This run uses the ASAP7 PDK with modified .lib files. The gates' delay, capacitance and power values were changed, so the results differ from those of the original ASAP7. The other PDK files (.lef, .gds, wire RC) are unchanged.

`src/rtl/add_pipe.sv`:
```
// ---------------------------------------------------------------------------
// add_pipe -- pipelined WIDTH-bit adder/subtractor with valid/ready handshake
//
// The operation is split into STAGES chunk adders of CW = WIDTH/STAGES bits.
// Each chunk adder uses the plain full-adder sum/carry equations. The carry
// between chunks is registered, so one new operand pair can enter per cycle.
// A result appears STAGES cycles after it is accepted.
//
// Parameters
//   WIDTH   operand/sum width in bits (must be a multiple of STAGES)
//   STAGES  pipeline depth = number of chunks
//
// Ports
//   clk        clock, all state on rising edge
//   rst        synchronous active-high reset
//   in_valid   operand pair present
//   in_ready   block can accept operands this cycle (low only on stall)
//   a, b       operands
//   c_in       carry-in (add) / borrow-in (sub)
//   sub        0: a+b+c_in   1: a-b-c_in
//   out_valid  result present
//   out_ready  consumer accepts result
//   sum        result modulo 2^WIDTH
//   c_out      raw carry out of the MSB (sub mode: 1 = no borrow)
//   ovf        two's-complement signed overflow
//
// Datapath layout
//   Each stage carries one WIDTH-bit "accumulator" word. The word enters as A.
//   Every stage adds its low chunk to the low chunk of the remaining B' bits.
//   It then shifts the word right by one chunk and drops the new sum chunk in
//   at the top. After STAGES stages, the word holds the aligned sum. No
//   separate deskew registers are needed, and every stored bit is used.
//   The remaining B' bits shrink by one chunk per stage.
// ---------------------------------------------------------------------------
module add_pipe #(
  parameter int WIDTH  = 16,
  parameter int STAGES = 4
) (
  input  logic             clk,
  input  logic             rst,
  input  logic             in_valid,
  output logic             in_ready,
  input  logic [WIDTH-1:0] a,
  input  logic [WIDTH-1:0] b,
  input  logic             c_in,
  input  logic             sub,
  output logic             out_valid,
  input  logic             out_ready,
  output logic [WIDTH-1:0] sum,
  output logic             c_out,
  output logic             ovf
);

  localparam int CW = WIDTH / STAGES;

  // Effective operands: subtraction is a + ~b + ~borrow.
  logic [WIDTH-1:0] b_eff;
  logic             cin_eff;

  // vld_pipe[0] is the incoming valid. vld_pipe[k] is the registered valid
  // of stage k-1's output register. vld_pipe[STAGES] is out_valid.
  logic [STAGES:1]  vld_q;
  logic [STAGES:0]  vld_pipe;
  logic             stall;
  logic             adv;

  logic [WIDTH-1:0] sum_q;
  logic             c_out_q;
  logic             ovf_q;

  assign b_eff    = sub ? ~b : b;
  assign cin_eff  = sub ? ~c_in : c_in;

  assign vld_pipe  = {vld_q, in_valid};
  assign out_valid = vld_pipe[STAGES];

  // One global enable. A stalled output freezes the whole pipe, so no
  // bubble is inserted and nothing is overwritten. If the output is free,
  // everything advances, even when a new item arrives in the same cycle
  // as an item leaves.
  assign stall    = out_valid & ~out_ready;
  assign adv      = ~stall;
  assign in_ready = adv;

  assign sum   = sum_q;
  assign c_out = c_out_q;
  assign ovf   = ovf_q;

  always_ff @(posedge clk) begin
    if (rst) begin
      vld_q <= '0;
    end else if (adv) begin
      vld_q <= vld_pipe[STAGES-1:0];
    end
  end

  for (genvar s = 0; s < STAGES; s++) begin : g_stg
    // Number of B' bits still pending when this stage is entered.
    localparam int RW = (STAGES - s) * CW;

    logic [WIDTH-1:0] acc_in;
    logic [RW-1:0]    b_in;
    logic             cy_in;
    logic [CW-1:0]    s_chunk;
    logic             co;
    logic [WIDTH-1:0] acc_d;

    if (s == 0) begin : g_src
      assign acc_in = a;
      assign b_in   = b_eff;
      assign cy_in  = cin_eff;
    end else begin : g_src
      assign acc_in = g_stg[s-1].g_mid.acc_q;
      assign b_in   = g_stg[s-1].g_mid.b_q;
      assign cy_in  = g_stg[s-1].g_mid.c_q;
    end

    // Ripple chunk adder built from full-adder cells.
    always_comb begin : p_chunk
      logic c;
      s_chunk = '0;
      c       = cy_in;
      for (int i = 0; i < CW; i++) begin
        s_chunk[i] = acc_in[i] ^ b_in[i] ^ c;
        c          = (acc_in[i] & b_in[i]) | (c & (acc_in[i] ^ b_in[i]));
      end
      co = c;
    end

    // Consume the low chunk and park the new sum chunk at the top.
    if (CW == WIDTH) begin : g_nx
      assign acc_d = s_chunk;
    end else begin : g_nx
      assign acc_d = {s_chunk, acc_in[WIDTH-1:CW]};
    end

    if (s < STAGES - 1) begin : g_mid
      logic [WIDTH-1:0]  acc_q;
      logic [RW-CW-1:0]  b_q;
      logic              c_q;

      // Data registers advance with the pipe. Their contents in an empty
      // slot do not matter.
      always_ff @(posedge clk) begin
        if (rst) begin
          acc_q <= '0;
          b_q   <= '0;
          c_q   <= 1'b0;
        end else if (adv) begin
          acc_q <= acc_d;
          b_q   <= b_in[RW-1:CW];
          c_q   <= co;
        end
      end
    end else begin : g_last
      // Output registers load only for a real item, so a bubble leaves the
      // last result visible. The top chunk holds the operand MSBs:
      // carry-into-MSB = a^b'^sum at that bit, and overflow is that carry
      // XOR carry-out.
      always_ff @(posedge clk) begin
        if (rst) begin
          sum_q   <= '0;
          c_out_q <= 1'b0;
          ovf_q   <= 1'b0;
        end else if (adv && vld_pipe[s]) begin
          sum_q   <= acc_d;
          c_out_q <= co;
          ovf_q   <= acc_in[CW-1] ^ b_in[CW-1] ^ s_chunk[CW-1] ^ co;
        end
      end
    end
  end

endmodule

```
`config.mk`:
```
export PLATFORM = asap7
export DESIGN_NAME = add_pipe
export DESIGN_NICKNAME = d
export VERILOG_FILES = /design/src/rtl/add_pipe.sv
export SDC_FILE = /design/constraint.sdc
export NUM_CORES = 1
export LEC_CHECK = 0
export ABC_AREA = 1
export BUFFER_PORTS_ARGS = -buffer_cell BUFx3_ASAP7_75t_R
export CAP_MARGIN = 20
export CORE_UTILIZATION = 40
export CORNER = TC
export CTS_CLUSTER_SIZE = 24
export DETAILED_ROUTE_END_ITERATION = 8
export PLACE_DENSITY_LB_ADDON = 0.25
export SYNTH_ARGS = -nofsm -noshare
export SYNTH_HDL_FRONTEND = slang
export SYNTH_SLANG_ARGS = --single-unit
export TC_NLDM_LIB_FILES = /design/modified/asap7sc7p5t_AO_RVT_TT_nldm_211120.lib /design/modified/asap7sc7p5t_INVBUF_RVT_TT_nldm_220122.lib /design/modified/asap7sc7p5t_OA_RVT_TT_nldm_211120.lib /design/modified/asap7sc7p5t_SIMPLE_RVT_TT_nldm_211120.lib /design/modified/asap7sc7p5t_SEQ_RVT_TT_nldm_220123.lib
```
`constraint.sdc`:
```
# times in ps, capacitances in fF
create_clock -name clk -period 670 [get_ports clk]
set_clock_uncertainty 5 [all_clocks]
set_input_delay 134 -clock clk [delete_from_list [all_inputs] [get_ports clk]]
set_output_delay 134 -clock clk [all_outputs]
set_load 2 [all_outputs]
```
`asap7_excerpts/config.mk`:
```
# Some lines of asap7/config.mk
# The design's config.mk overrides what is set with ?=.
export DONT_USE_CELLS          = *x1p*_ASAP7* *xp*_ASAP7*
export DONT_USE_CELLS          += SDF* ICG*
export IO_PLACER_H             ?= M4
export IO_PLACER_V             ?= M5
export PLACE_DENSITY ?= 0.60
export MIN_ROUTING_LAYER       ?= M2
export MIN_CLK_ROUTING_LAYER   ?= M4
export MAX_ROUTING_LAYER       ?= M7
```
`asap7_excerpts/tech.lef`:
```
# Some lines of asap7/lef/asap7_tech_1x_201209.lef
LAYER M1
  TYPE ROUTING ;
  DIRECTION VERTICAL ;
  PITCH 0.036 ;
  WIDTH 0.018 ;
END M1
LAYER M2
  TYPE ROUTING ;
  DIRECTION HORIZONTAL ;
  WIDTH 0.018 ;
  PITCH 0.045 0.036 ;
END M2
LAYER M3
  TYPE ROUTING ;
  DIRECTION VERTICAL ;
  PITCH 0.036 ;
  WIDTH 0.018 ;
END M3
LAYER M4
  TYPE ROUTING ;
  DIRECTION HORIZONTAL ;
  PITCH 0.048 ;
  WIDTH 0.024 ;
END M4
LAYER M5
  TYPE ROUTING ;
  DIRECTION VERTICAL ;
  PITCH 0.048 ;
  WIDTH 0.024 ;
END M5
LAYER M6
  TYPE ROUTING ;
  DIRECTION HORIZONTAL ;
  PITCH 0.064 ;
  WIDTH 0.032 ;
END M6
LAYER M7
  TYPE ROUTING ;
  DIRECTION VERTICAL ;
  PITCH 0.064 ;
  WIDTH 0.032 ;
  TYPE ROUTING ;
  DIRECTION VERTICAL ;
END M7
# Some lines of asap7/lef/asap7sc7p5t_28_R_1x_220121a.lef
SITE asap7sc7p5t
  CLASS CORE ;
  SIZE 0.054 BY 0.270 ;
END asap7sc7p5t
```
`asap7_excerpts/setRC.tcl`:
```
# Some lines of asap7/setRC.tcl
# Resistance in kohm and capacitance in fF, per um of wire. Final timing uses extracted values instead.
set_layer_rc -layer M2 -resistance 4.62311E-02 -capacitance 1.84542E-01
set_layer_rc -layer M3 -resistance 3.63251E-02 -capacitance 1.53955E-01
set_layer_rc -layer M4 -resistance 2.03083E-02 -capacitance 1.89434E-01
set_layer_rc -layer M5 -resistance 1.93005E-02 -capacitance 1.71593E-01
set_layer_rc -layer M6 -resistance 1.18619E-02 -capacitance 1.76146E-01
set_layer_rc -layer M7 -resistance 1.25311E-02 -capacitance 1.47030E-01
set_wire_rc -signal -resistance 3.23151E-02 -capacitance 1.73323E-01
set_wire_rc -clock -resistance 5.13971E-02 -capacitance 1.44549E-01
```
`asap7_excerpts/modified/cells.lib`:
```
/* modified .lib (not the original values) */
/* Excerpt of the modified library that the flow read. Cells: for some kinds of gate, the type with
   the most instances after synthesis (run 1). Some cells of the worst setup path after layout (run
   1) are included. Delay tables are given for some arcs of that path, cut to the rows and columns
   near its slews and loads. Where several tables fit an arc's edges, the slowest sets its delay;
   tables that set no delay on this path are left out. The other tables are samples, cut to their
   first index points. All files have the units and conditions of the first. Other cells, attributes
   and tables are omitted. */
/* /design/modified/asap7sc7p5t_AO_RVT_TT_nldm_211120.lib (modified) */
library (asap7sc7p5t_AO_RVT_TT_nldm_211120) {
  delay_model : table_lookup;
  capacitive_load_unit (1,ff);
  leakage_power_unit : "1pW";
  time_unit : "1ps";
  voltage_unit : "1V";
  nom_voltage : 0.7;
  lu_table_template (delay_template_7x7_x1) {
    variable_1 : input_net_transition;
    variable_2 : total_output_net_capacitance;
  }
  power_lut_template (power_template_7x7_x1) {
    variable_1 : input_transition_time;
    variable_2 : total_output_net_capacitance;
  }
  cell (AOI211x1_ASAP7_75t_R) {
    area : 0.17496;
    leakage_power () {
      value : 56.6174;
    }
    pin (Y) {
      direction : output;
      function : "(!A1 * !B * !C) + (!A2 * !B * !C)";
      timing () {
        related_pin : "B";
        timing_sense : negative_unate;
        timing_type : combinational;
        when : "(!A1 * A2 * !C)";
        cell_rise (delay_template_7x7_x1) {
          index_1 ("20, 40");
          index_2 ("0.72, 1.44");
          values ( \
            "16.6929, 21.0094", \
            "20.1938, 25.3675" \
          );
        }
      }
      internal_power () {
        related_pin : "C";
        when : "(!A1 * !A2 * !B)";
        rise_power (power_template_7x7_x1) {
          index_1 ("5, 10");
          index_2 ("0.72, 1.44");
          values ( \
            "0.160506, 0.162613", \
            "0.156581, 0.158613" \
          );
        }
      }
    }
    pin (A1) {
      direction : input;
      capacitance : 0.6078;
    }
    pin (A2) {
      direction : input;
      capacitance : 0.669743;
    }
    pin (B) {
      direction : input;
      capacitance : 0.651697;
    }
    pin (C) {
      direction : input;
      capacitance : 0.713501;
    }
  }
}
/* /design/modified/asap7sc7p5t_INVBUF_RVT_TT_nldm_220122.lib (modified) */
library (asap7sc7p5t_INVBUF_RVT_TT_nldm_211120) {
  lu_table_template (delay_template_7x7_x1) {
    variable_1 : input_net_transition;
    variable_2 : total_output_net_capacitance;
  }
  cell (BUFx2_ASAP7_75t_R) {
    area : 0.0729;
    leakage_power () {
      value : 103.684;
    }
    pin (Y) {
      direction : output;
      function : "A";
    }
    pin (A) {
      direction : input;
      capacitance : 0.400709;
    }
  }
  cell (BUFx3_ASAP7_75t_R) {
    area : 0.08748;
    pin (Y) {
      direction : output;
      function : "A";
      timing () {
        related_pin : "A";
        timing_sense : positive_unate;
        timing_type : combinational;
        cell_fall (delay_template_7x7_x1) {
          index_1 ("5, 10");
          index_2 ("5.76, 11.52, 23.04");
          values ( \
            "20.1366, 26.0551, 37.3487", \
            "21.648, 27.5866, 38.8873" \
          );
        }
      }
    }
    pin (A) {
      direction : input;
      capacitance : 0.472193;
    }
  }
  cell (INVx1_ASAP7_75t_R) {
    area : 0.04374;
    leakage_power () {
      value : 33.2532;
    }
    pin (Y) {
      direction : output;
      function : "!A";
      timing () {
        related_pin : "A";
        timing_sense : negative_unate;
        timing_type : combinational;
        cell_fall (delay_template_7x7_x1) {
          index_1 ("20, 40, 80");
          index_2 ("0.72, 1.44, 2.88, 5.76");
          values ( \
            "8.59018, 11.3682, 15.6414, 23.5424", \
            "11.2786, 15.1492, 20.8957, 29.7916", \
            "14.7539, 20.1602, 28.2171, 40.0711" \
          );
        }
      }
    }
    pin (A) {
      direction : input;
      capacitance : 0.564134;
    }
  }
}
/* /design/modified/asap7sc7p5t_SIMPLE_RVT_TT_nldm_211120.lib (modified) */
library (asap7sc7p5t_SIMPLE_RVT_TT_nldm_211120) {
  lu_table_template (delay_template_7x7_x1) {
    variable_1 : input_net_transition;
    variable_2 : total_output_net_capacitance;
  }
  power_lut_template (power_template_7x7_x1) {
    variable_1 : input_transition_time;
    variable_2 : total_output_net_capacitance;
  }
  cell (FAx1_ASAP7_75t_R) {
    area : 0.20412;
    leakage_power () {
      value : 106.094;
    }
    pin (CON) {
      direction : output;
      function : "(!A * !B) + (!A * !CI) + (!B * !CI)";
      timing () {
        related_pin : "B";
        timing_sense : negative_unate;
        timing_type : combinational;
        when : "(!A * CI)";
        cell_rise (delay_template_7x7_x1) {
          index_1 ("10, 20");
          index_2 ("0.72, 1.44, 2.88, 5.76");
          values ( \
            "26.4388, 33.4373, 47.1421, 74.115", \
            "30.2054, 37.2698, 50.9827, 78.0919" \
          );
        }
      }
    }
    pin (SN) {
      direction : output;
      function : "(A * B * !CI) + (A * !B * CI) + (!A * B * CI) + (!A * !B * !CI)";
      timing () {
        related_pin : "CON";
        timing_sense : negative_unate;
        timing_type : combinational_rise;
        when : "(!A * !B * CI)";
        cell_rise (delay_template_7x7_x1) {
          index_1 ("20, 40, 80, 160");
          index_2 ("0.72, 1.44");
          values ( \
            "19.7948, 25.0616", \
            "26.0634, 32.7617", \
            "34.4101, 43.8082", \
            "45.6978, 58.2072" \
          );
        }
      }
    }
    pin (A) {
      direction : input;
      capacitance : 1.35195;
    }
    pin (B) {
      direction : input;
      capacitance : 1.47757;
    }
    pin (CI) {
      direction : input;
      capacitance : 1.1059;
    }
  }
  cell (NAND2x1_ASAP7_75t_R) {
    area : 0.08748;
    leakage_power () {
      value : 68.4266;
    }
    pin (Y) {
      direction : output;
      function : "(!A) + (!B)";
      timing () {
        related_pin : "A";
        timing_sense : negative_unate;
        timing_type : combinational;
        cell_rise (delay_template_7x7_x1) {
          index_1 ("5, 10, 20");
          index_2 ("0.72, 1.44, 2.88");
          values ( \
            "12.4525, 16.0096, 22.9474", \
            "14.511, 18.1848, 25.0994", \
            "18.9008, 22.5054, 29.5057" \
          );
        }
      }
    }
    pin (A) {
      direction : input;
      capacitance : 0.851557;
    }
    pin (B) {
      direction : input;
      capacitance : 0.851685;
    }
  }
  cell (NOR2x1_ASAP7_75t_R) {
    area : 0.08748;
    leakage_power () {
      value : 64.8296;
    }
    pin (Y) {
      direction : output;
      function : "(!A * !B)";
      timing () {
        related_pin : "A";
        timing_sense : negative_unate;
        timing_type : combinational;
        cell_fall (delay_template_7x7_x1) {
          index_1 ("20, 40, 80");
          index_2 ("0.72, 1.44, 2.88");
          values ( \
            "15.1637, 18.2337, 23.6399", \
            "20.1012, 24.4088, 31.1522", \
            "27.1799, 32.6434, 41.9562" \
          );
        }
      }
      internal_power () {
        related_pin : "B";
        rise_power (power_template_7x7_x1) {
          index_1 ("5, 10, 20");
          index_2 ("0.72, 1.44");
          values ( \
            "0.139129, 0.141856", \
            "0.134718, 0.138914", \
            "0.13169, 0.133926" \
          );
        }
      }
    }
    pin (A) {
      direction : input;
      capacitance : 0.771047;
    }
    pin (B) {
      direction : input;
      capacitance : 0.783229;
    }
  }
  cell (XNOR2x2_ASAP7_75t_R) {
    area : 0.16038;
    leakage_power () {
      value : 113.538;
    }
    pin (Y) {
      direction : output;
      function : "(A * B) + (!A * !B)";
    }
    pin (A) {
      direction : input;
      capacitance : 0.87539;
    }
    pin (B) {
      direction : input;
      capacitance : 0.846313;
    }
  }
  cell (XOR2x2_ASAP7_75t_R) {
    area : 0.16038;
    pin (Y) {
      direction : output;
      function : "(A * !B) + (!A * B)";
      timing () {
        related_pin : "A";
        timing_sense : positive_unate;
        timing_type : combinational;
        when : "!B";
        cell_fall (delay_template_7x7_x1) {
          index_1 ("40, 80, 160");
          index_2 ("1.44, 2.88");
          values ( \
            "42.1368, 46.2215", \
            "53.4339, 57.7169", \
            "68.8622, 73.5398" \
          );
        }
      }
    }
    pin (A) {
      direction : input;
      capacitance : 0.828753;
    }
    pin (B) {
      direction : input;
      capacitance : 0.874828;
    }
  }
}
/* /design/modified/asap7sc7p5t_SEQ_RVT_TT_nldm_220123.lib (modified) */
library (asap7sc7p5t_SEQ_RVT_TT_nldm_220123) {
  lu_table_template (delay_template_7x7) {
    variable_1 : input_net_transition;
    variable_2 : total_output_net_capacitance;
  }
  power_lut_template (passive_power_template_7x1) {
    variable_1 : input_transition_time;
  }
  cell (DFFHQNx1_ASAP7_75t_R) {
    area : 0.2916;
    leakage_power () {
      value : 126.355;
    }
    pin (QN) {
      direction : output;
      function : "IQN";
      timing () {
        related_pin : "CLK";
        timing_sense : non_unate;
        timing_type : rising_edge;
        cell_rise (delay_template_7x7) {
          index_1 ("5, 10");
          index_2 ("0.72, 1.44, 2.88");
          values ( \
            "40.7905, 45.0299, 51.9346", \
            "42.2918, 46.536, 53.4422" \
          );
        }
      }
    }
    pin (CLK) {
      direction : input;
      capacitance : 0.360799;
      internal_power () {
        when : "(!D * !QN)";
        fall_power (passive_power_template_7x1) {
          index_1 ("5, 10");
          values ( \
            "0.464808, 0.462028" \
          );
        }
      }
    }
    pin (D) {
      direction : input;
      capacitance : 0.424705;
    }
    ff (IQN,IQNN) {
      clocked_on : "CLK";
      next_state : "!D";
    }
  }
}
```
# results with the modified .lib
# ---- Yosys cells after proc, flatten, opt, wreduce, memory -nomap -nowiden
# Cells that the tools add are included.
dict set report op_classes {
  n_bitwise 87
  muxes 2
  reduce_logical 1
}
# op count
set ops {}
lappend ops {{$xor A1 B1 Y1} 34}
lappend ops {{$and A1 B1 Y1} 33}
lappend ops {{$mux W16} 1}
lappend ops {{$not A16 Y16} 1}
lappend ops {{$or A1 B1 Y1} 16}
lappend ops {{$not A1 Y1} 3}
lappend ops {{$logic_and A1 B1 Y1} 1}
lappend ops {{$mux W1} 1}
dict set report word_totals {
  elab_cells 103
  out_inout_bits 20
  register_bits 97
  input_bits 38
}

# ---- Longest topological paths before layout
# Gate-level depths: netlist (run 1).
dict set report logic_depth {
  ltp_word 11
  mapped_depth 11
  ltp_nobuf 11
}

# ---- Least setup slack after synthesis (run 1)
# No wires, ideal clock.
dict set report synth_timing {
  path_kind {input to register}
  startpoint {in sub}
  endpoint {reg g_stg[0].g_mid.acc_q[15]}
  setup_time_ps 18.7
  slack_ps 221.2
  stages 11
  t_required_ps 646.3
  n_path_buf 2
  arrival_time_ps 425.1
  path_cell_list {BUFx3 BUFx6f XOR2x2 FAx1 INVx1 FAx1 INVx1 FAx1 FAx1 NOR2x1 AOI211x1}
}
dict set report synth_via {
  elab_chain_len 9
}
# item line_no
set synth_lines {}
lappend synth_lines {{from (decl)} 46} ;# input logic sub,
lappend synth_lines {{$mux W16} 71} ;# assign b_eff = sub ? ~b : b;
lappend synth_lines {{$xor A1 B1 Y1} 125} ;# c = (acc_in[i] & b_in[i]) | (c & (acc_in[i] ^ b_in[i]));
lappend synth_lines {{$and A1 B1 Y1} 125}
lappend synth_lines {{$or A1 B1 Y1} 125}
lappend synth_lines {{$and A1 B1 Y1} 125}
lappend synth_lines {{$or A1 B1 Y1} 125}
lappend synth_lines {{$and A1 B1 Y1} 125}
lappend synth_lines {{$or A1 B1 Y1} 125}
lappend synth_lines {{$xor A1 B1 Y1 *} 124} ;# s_chunk[i] = acc_in[i] ^ b_in[i] ^ c;
lappend synth_lines {{via g_stg[0].acc_d[15]} 106} ;# logic [WIDTH-1:0] acc_d;
lappend synth_lines {{to (signal assigned)} 146} ;# acc_q <= '0;
lappend synth_lines {{to (signal assigned)} 150} ;# acc_q <= acc_d;
lappend synth_lines {{to (decl)} 138} ;# logic [WIDTH-1:0] acc_q;
# The timed path passes the listed nets; every way through them passes the cells marked *.
# A chain may end at the register's enable or synchronous reset.

# ---- Worst setup path in the final report (run 1)
# Ends and elaborated chain as after synthesis.

# ---- Use of the excerpt's cells after synthesis (run 1)
# cell count area_um2
set synth_cell_usage {}
lappend synth_cell_usage {INVx1 106 4.636}
lappend synth_cell_usage {DFFHQNx1 97 28.285}
lappend synth_cell_usage {NOR2x1 86 7.523}
lappend synth_cell_usage {AOI211x1 68 11.897}
lappend synth_cell_usage {BUFx2 18 1.312}
lappend synth_cell_usage {FAx1 16 3.266}
lappend synth_cell_usage {XNOR2x2 13 2.085}
lappend synth_cell_usage {BUFx3 10 0.875}
lappend synth_cell_usage {XOR2x2 5 0.802}
lappend synth_cell_usage {NAND2x1 1 0.087}
lappend synth_cell_usage {{types not in the excerpt (5)} 64 8.019}
lappend synth_cell_usage {total 484 68.788}

# ---- Worst setup path after layout (run 1), arc by arc
# Extracted parasitics: loads include the wires, and delays are computed at the effective capacitance, not at the whole load.
dict set report layout_launch {
  path_kind {input to register}
  input_arrival_ps 134.0
}
# cell arc edge_in_out input_wire_delay_ps input_slew_ps fanout load_fF cell_delay_ps out_arrival_ps
set layout_path_arcs {}
lappend layout_path_arcs {BUFx3 A->Y fall->fall 0.0 0.1 17 16.17 26.9 161.0}
lappend layout_path_arcs {XOR2x2 A->Y fall->fall 4.3 41.7 1 1.51 42.8 208.1}
lappend layout_path_arcs {FAx1 B->CON fall->rise 0.1 14.1 1 0.59 26.7 234.9}
lappend layout_path_arcs {INVx1 A->Y rise->fall 0.0 38.7 1 1.53 15.2 250.1}
lappend layout_path_arcs {FAx1 B->CON fall->rise 0.1 16.9 1 0.61 27.9 278.1}
lappend layout_path_arcs {INVx1 A->Y rise->fall 0.0 39.1 1 1.52 15.2 293.4}
lappend layout_path_arcs {FAx1 B->CON fall->rise 0.1 16.8 1 1.73 38.8 332.2}
lappend layout_path_arcs {FAx1 B->CON rise->fall 0.2 58.7 1 0.98 38.3 370.7}
lappend layout_path_arcs {FAx1 CON->SN fall->rise 0.0 41.5 1 0.85 27.5 398.2}
lappend layout_path_arcs {NOR2x1 A->Y rise->fall 0.1 47.9 1 0.72 21.5 419.8}
lappend layout_path_arcs {AOI211x1 B->Y fall->rise 0.1 29.5 1 0.46 16.6 436.5}
dict set report layout_capture {
  arrival_time_ps 436.5
  t_required_ps 701.4
  slack_ps 264.9
}

# results with the modified .lib
==> reports/qor.yml, run 1 <==
synth_cell_types: 15
syn_inst: 484
most-common-layout-cells: "INVx1, DFFHQNx1, NOR2x1"
design_area_um2: 75.6
peakVddDrop_v: 0.00101
cp_data_required_time_ps: 701
fmax_ghz: 2.47
stdcell_count: 624
clockBufferDepth: 2
dr_total_vias: 3466
port_buffers: 57
design.core.area_um2: 169
layout-drive-gt1-share: 0.216
setup_violations: 0
num_rows: 48
netlist_area_um2: 68.8
post_dp_cell_area_um2: 74.2
cts_setup_buffers: 0
h-tree-depth: 3
fin_hold_ws_ps: 38.6
crit_type: "primary input to register"
gr-total-overflow: 0
routabilityCongestion: 0.513
hold_viol_final: 0
cts-root-buf: "BUFx4"
grt_max_degree: 80
area_delta_synth_final_pct: 9.86
cts.sinks: 97
cp.arrival_ps: 437
syn_area_per_cell_um2: 0.142
synth_seq_cells: 97
crit_family: "adder cells"
netlist_top_cells_area: "DFFHQNx1, AOI211x1, NOR2x1"
routed_wl_um: 882
dieArea_um2: 228
viasPerCell: 5.55
final_nets: 578
end_kind: "register"
grt_pass1_wl_um: 1580
die_h_um: 15.1
syn_nets: 538
slew_headroom: 0.241
post_drt_wl_per_cell_um: 1.41
drc: 0
die_x_um: 15.1
final_common_cell: "INVx1"
place.detailed.hpwl_um: 620
holdBufCountCts: 0
cap_violations: 0
ys_seq_area_frac: 0.411
tns_ps: 0
boundaryPins: 58
critPathLaunchType: "primary input"
netlist.area_leader.share: 0.411
worst_pin_slew_ps: 243
fin_crit_sh: 0.605
synth_top_area_cell: "DFFHQNx1"
cpPeakStageDelay_ps: 66
drt_pass1_iterations: 4
start_util: 0.406
cp_common_cell: "FAx1"
fin_util: 0.446
n_fill_cell: 851
yosysWarningCount: 1
cts_made_buffers: 9
path_clk_slew_ps: 19
p_leak_nw: 35.3
slew_violations: 0
grtUsageTotal: 0.0526
cts_tree: "built"
cts_resized: 0
clk_latency_ps: 53
grt_pass1_vias: 3516
antenna_left: 0
holdCritPathClass: "register to register"
crit_chain: "BUFx3 -> XOR2x2 -> FAx1 -> INVx1 -> FAx1 -> INVx1 -> FAx1 -> FAx1 -> NOR2x1 -> AOI211x1"
fin_crit_ps: 405
antennaDiodeCount: 0
rsz0062_at_grt: "no"
drtIter0Drc: 63
status: "finished clean"
critPathMaxFanout: 17
placed_cells: 609
powerDensity_mw_per_mm2: 3700
timing.critical_path.buf_inv: 3
slowest_stage: "FAx1"
[cell type report]
type / instances / area, µm² / share of cell area
multi-input cells: 247 / 33.0 / 0.436
flip-flops and latches: 97 / 28.3 / 0.374
repair buffers: 61 / 5.34 / 0.0706
inverters: 108 / 4.78 / 0.0633
well taps: 96 / 2.80 / 0.0370
clock buffers: 12 / 1.22 / 0.0162
clock inverters: 3 / 0.190 / 0.00251
[synth_stat cells]
library cell / n
XOR2x2: 5
XNOR2x2: 13
BUFx2: 18
BUFx3: 10
DFFHQNx1: 97
INVx2: 1
INVx1: 106
AOI21x1: 40
BUFx6f: 4
NOR2x2: 18
INVx4: 1
FAx1: 16
NOR2x1: 86
NAND2x1: 1
AOI211x1: 68
[worst register-to-register path, stage by stage, from the launching register on]
cell and delay (ps):
DFFHQNx1 60, NOR2x2 63, INVx2 26, BUFx3 69, NOR2x1 85, AOI211x1 21
[power breakdown]
group / internal (mW) / switching, mW / total, mW
combinational: 0.0204 / 0.0288 / 0.0491
sequential: 0.153 / 0.00588 / 0.159
clock: 0.0276 / 0.0436 / 0.0712
[cells by family after synthesis]
family                   Yosys count  share of synthesized area
AND/OR/NAND/NOR                  105                      0.149
buffers and inverters            140                      0.110
flip-flops                        97                      0.411
adder cells (fa/ha/maj)           16                     0.0475
XOR/XNOR                          18                     0.0420
AO/OA/AOI/OAI                    108                      0.241
[worst paths after layout]
kind,from,to,slack (ps),cells past startpoint
max,sub,g_stg[0].g_mid.acc_q[15],265,10
min,g_stg[1].g_mid.acc_q[15],g_stg[2].g_mid.acc_q[11],39,1
max reg2reg,vld_q[4],g_stg[0].g_mid.b_q[6],328,5
min reg2reg,g_stg[1].g_mid.acc_q[15],g_stg[2].g_mid.acc_q[11],39,1
[per-layer routing]
layer | global-route usage | wire length, µm | share of wire | vias to the layer above
M2 | 0.135 | 429 | 0.49 | 1804
M3 | 0.0849 | 366 | 0.41 | 91
M5 | 0.0260 | 39 | 0.044 | 0
M7 | 0 | 0 | 0 | -
M4 | 0.0152 | 47 | 0.053 | 32
M1 | - | - | - | 1539
M6 | 0 | 0 | 0 | 0
[per-stage QoR]
step / total power, mW / setup WS, ps
after floorplan: 0.204 / 221
after global placement: 0.214 / 220
after detailed placement: 0.214 / 212
after CTS: 0.283 / 266
after global routing: 0.291 / 249
final: 0.279 / 265
[sequential cells by signal, indices dropped and copies added (netlist names)]
| signal | cells |
|---|---|
| g_stg.g_mid.acc_q | 48 |
| ovf | 1 |
| c_out | 1 |
| sum | 16 |
| vld_q | 4 |
| g_stg.g_mid.c_q | 3 |
| g_stg.g_mid.b_q | 24 |
(Power assumes the default switching activity.)
==> run 2, diff against run 1 <==
Clock period 670 ps to 355 ps, I/O delays scaled along.
# results with the modified .lib
==> reports/qor.yml, run 2 (synthesized netlist as in run 1, its figures left out) <==
port_buffers: 57
p_leak_nw: 36.5
end_kind: "register"
cp_data_required_time_ps: 396
h-tree-depth: 3
hold_viol_final: 0
gr-total-overflow: 0
fin_util: 0.452
antennaDiodeCount: 0
dr_total_vias: 3532
routabilityCongestion: 0.522
tns_ps: 0
final_common_cell: "INVx1"
design.core.area_um2: 169
critPathLaunchType: "register"
holdBufCountCts: 0
powerDensity_mw_per_mm2: 7190
grt_max_degree: 79
m2Wirelength_um: 445
peakVddDrop_v: 0.00214
boundaryPins: 58
drt_pass1_iterations: 2
num_rows: 48
routed_wl_um: 907
fin_hold_ws_ps: 31.0
p_total_mw: 0.550
pre_cts_slack_ps: 0.290
wl_m4_um: 46
cts_made_buffers: 9
largest_register: "g_stg.g_mid.acc_q"
cts_tree: "built"
viasPerCell: 5.60
cts.sinks: 97
cts-root-buf: "BUFx4"
fin_crit_ps: 303
stdcell_count: 631
antenna_left: 0
slew_headroom: 0.510
path_clk_slew_ps: 22
slew_violations: 0
cts_setup_buffers: 0
fmax_ghz: 3.30
area_delta_synth_final_pct: 11.2
cap_violations: 0
cp.arrival_ps: 344
post_drt_wl_per_cell_um: 1.44
die_h_um: 15.1
clockBufferDepth: 2
drtIter0Drc: 90
grt_pass1_wl_um: 1600
post_dp_cell_area_um2: 74.7
wl_m3_um: 376
design_area_um2: 76.5
drc: 0
placed_cells: 615
worst_pin_slew_ps: 157
cts_resized: 0
largest_register_ffs: 48
dieArea_um2: 228
top_layer: "M5"
die_x_um: 15.1
start_util: 0.406
status: "finished clean"
holdCritPathClass: "primary input to register"
rsz0062_at_grt: "no"
fin_crit_sh: 0.854
setup_slack_ps: 51.8
most-common-layout-cells: "INVx1, DFFHQNx1, NOR2x1"
setup_violations: 0
clk_latency_ps: 54
crit_type: "register to register"
grtUsageTotal: 0.0534
final_nets: 584
grt_pass1_vias: 3595
place.detailed.hpwl_um: 643
layout-drive-gt1-share: 0.226
critPathMaxFanout: 2
[run 2: changes by cell type in the layout (fill, tap and decap cells not counted), sizes merged]
cell,before,now
INV,111,113
BUF,73,78
[run 2: final timing paths]
check / start / end / slack (ps) / depth (start not counted)
worst max-delay path: g_stg[2].g_mid.b_q[0] / sum[15] / 52 / 11
worst min-delay path: a[13] / g_stg[0].g_mid.acc_q[9] / 31 / 3
worst max register to register: g_stg[2].g_mid.b_q[0] / sum[15] / 52 / 11
worst min register to register: vld_q[1] / vld_q[2] / 40 / 1
[run 2: worst max-delay path, cell delays in order, from the launching register on]
cell	delay [ps]
DFFHQNx1	45
INVx1	13
FAx1	28
INVx1	14
FAx1	25
INVx1	14
FAx1	32
INVx1	15
FAx1	64
AOI21x1	15
INVx1	14
NOR2x2	10
[run 2: layout make-up]
cell class	instances	area, µm²
multi-input cells	247	33.0
inverters	108	4.78
repair buffers	67	5.92
clock inverters	5	0.306
well taps	96	2.80
fillers	878	92.8
clock buffers	11	1.47
flip-flops and latches	97	28.3
[run 2: power breakdown]
group          internal (mW)  switching [mW]
sequential             0.289          0.0111
combinational         0.0386          0.0550
clock                 0.0702          0.0863
total                  0.397           0.152
[run 2: layer usage]
| metal | vias to the layer above | GRT usage |
|---|---|---|
| M7 | - | 0 |
| M6 | 0 | 0 |
| M5 | 0 | 0.0254 |
| M4 | 28 | 0.0172 |
| M3 | 86 | 0.0874 |
| M2 | 1867 | 0.135 |
| M1 | 1551 | - |
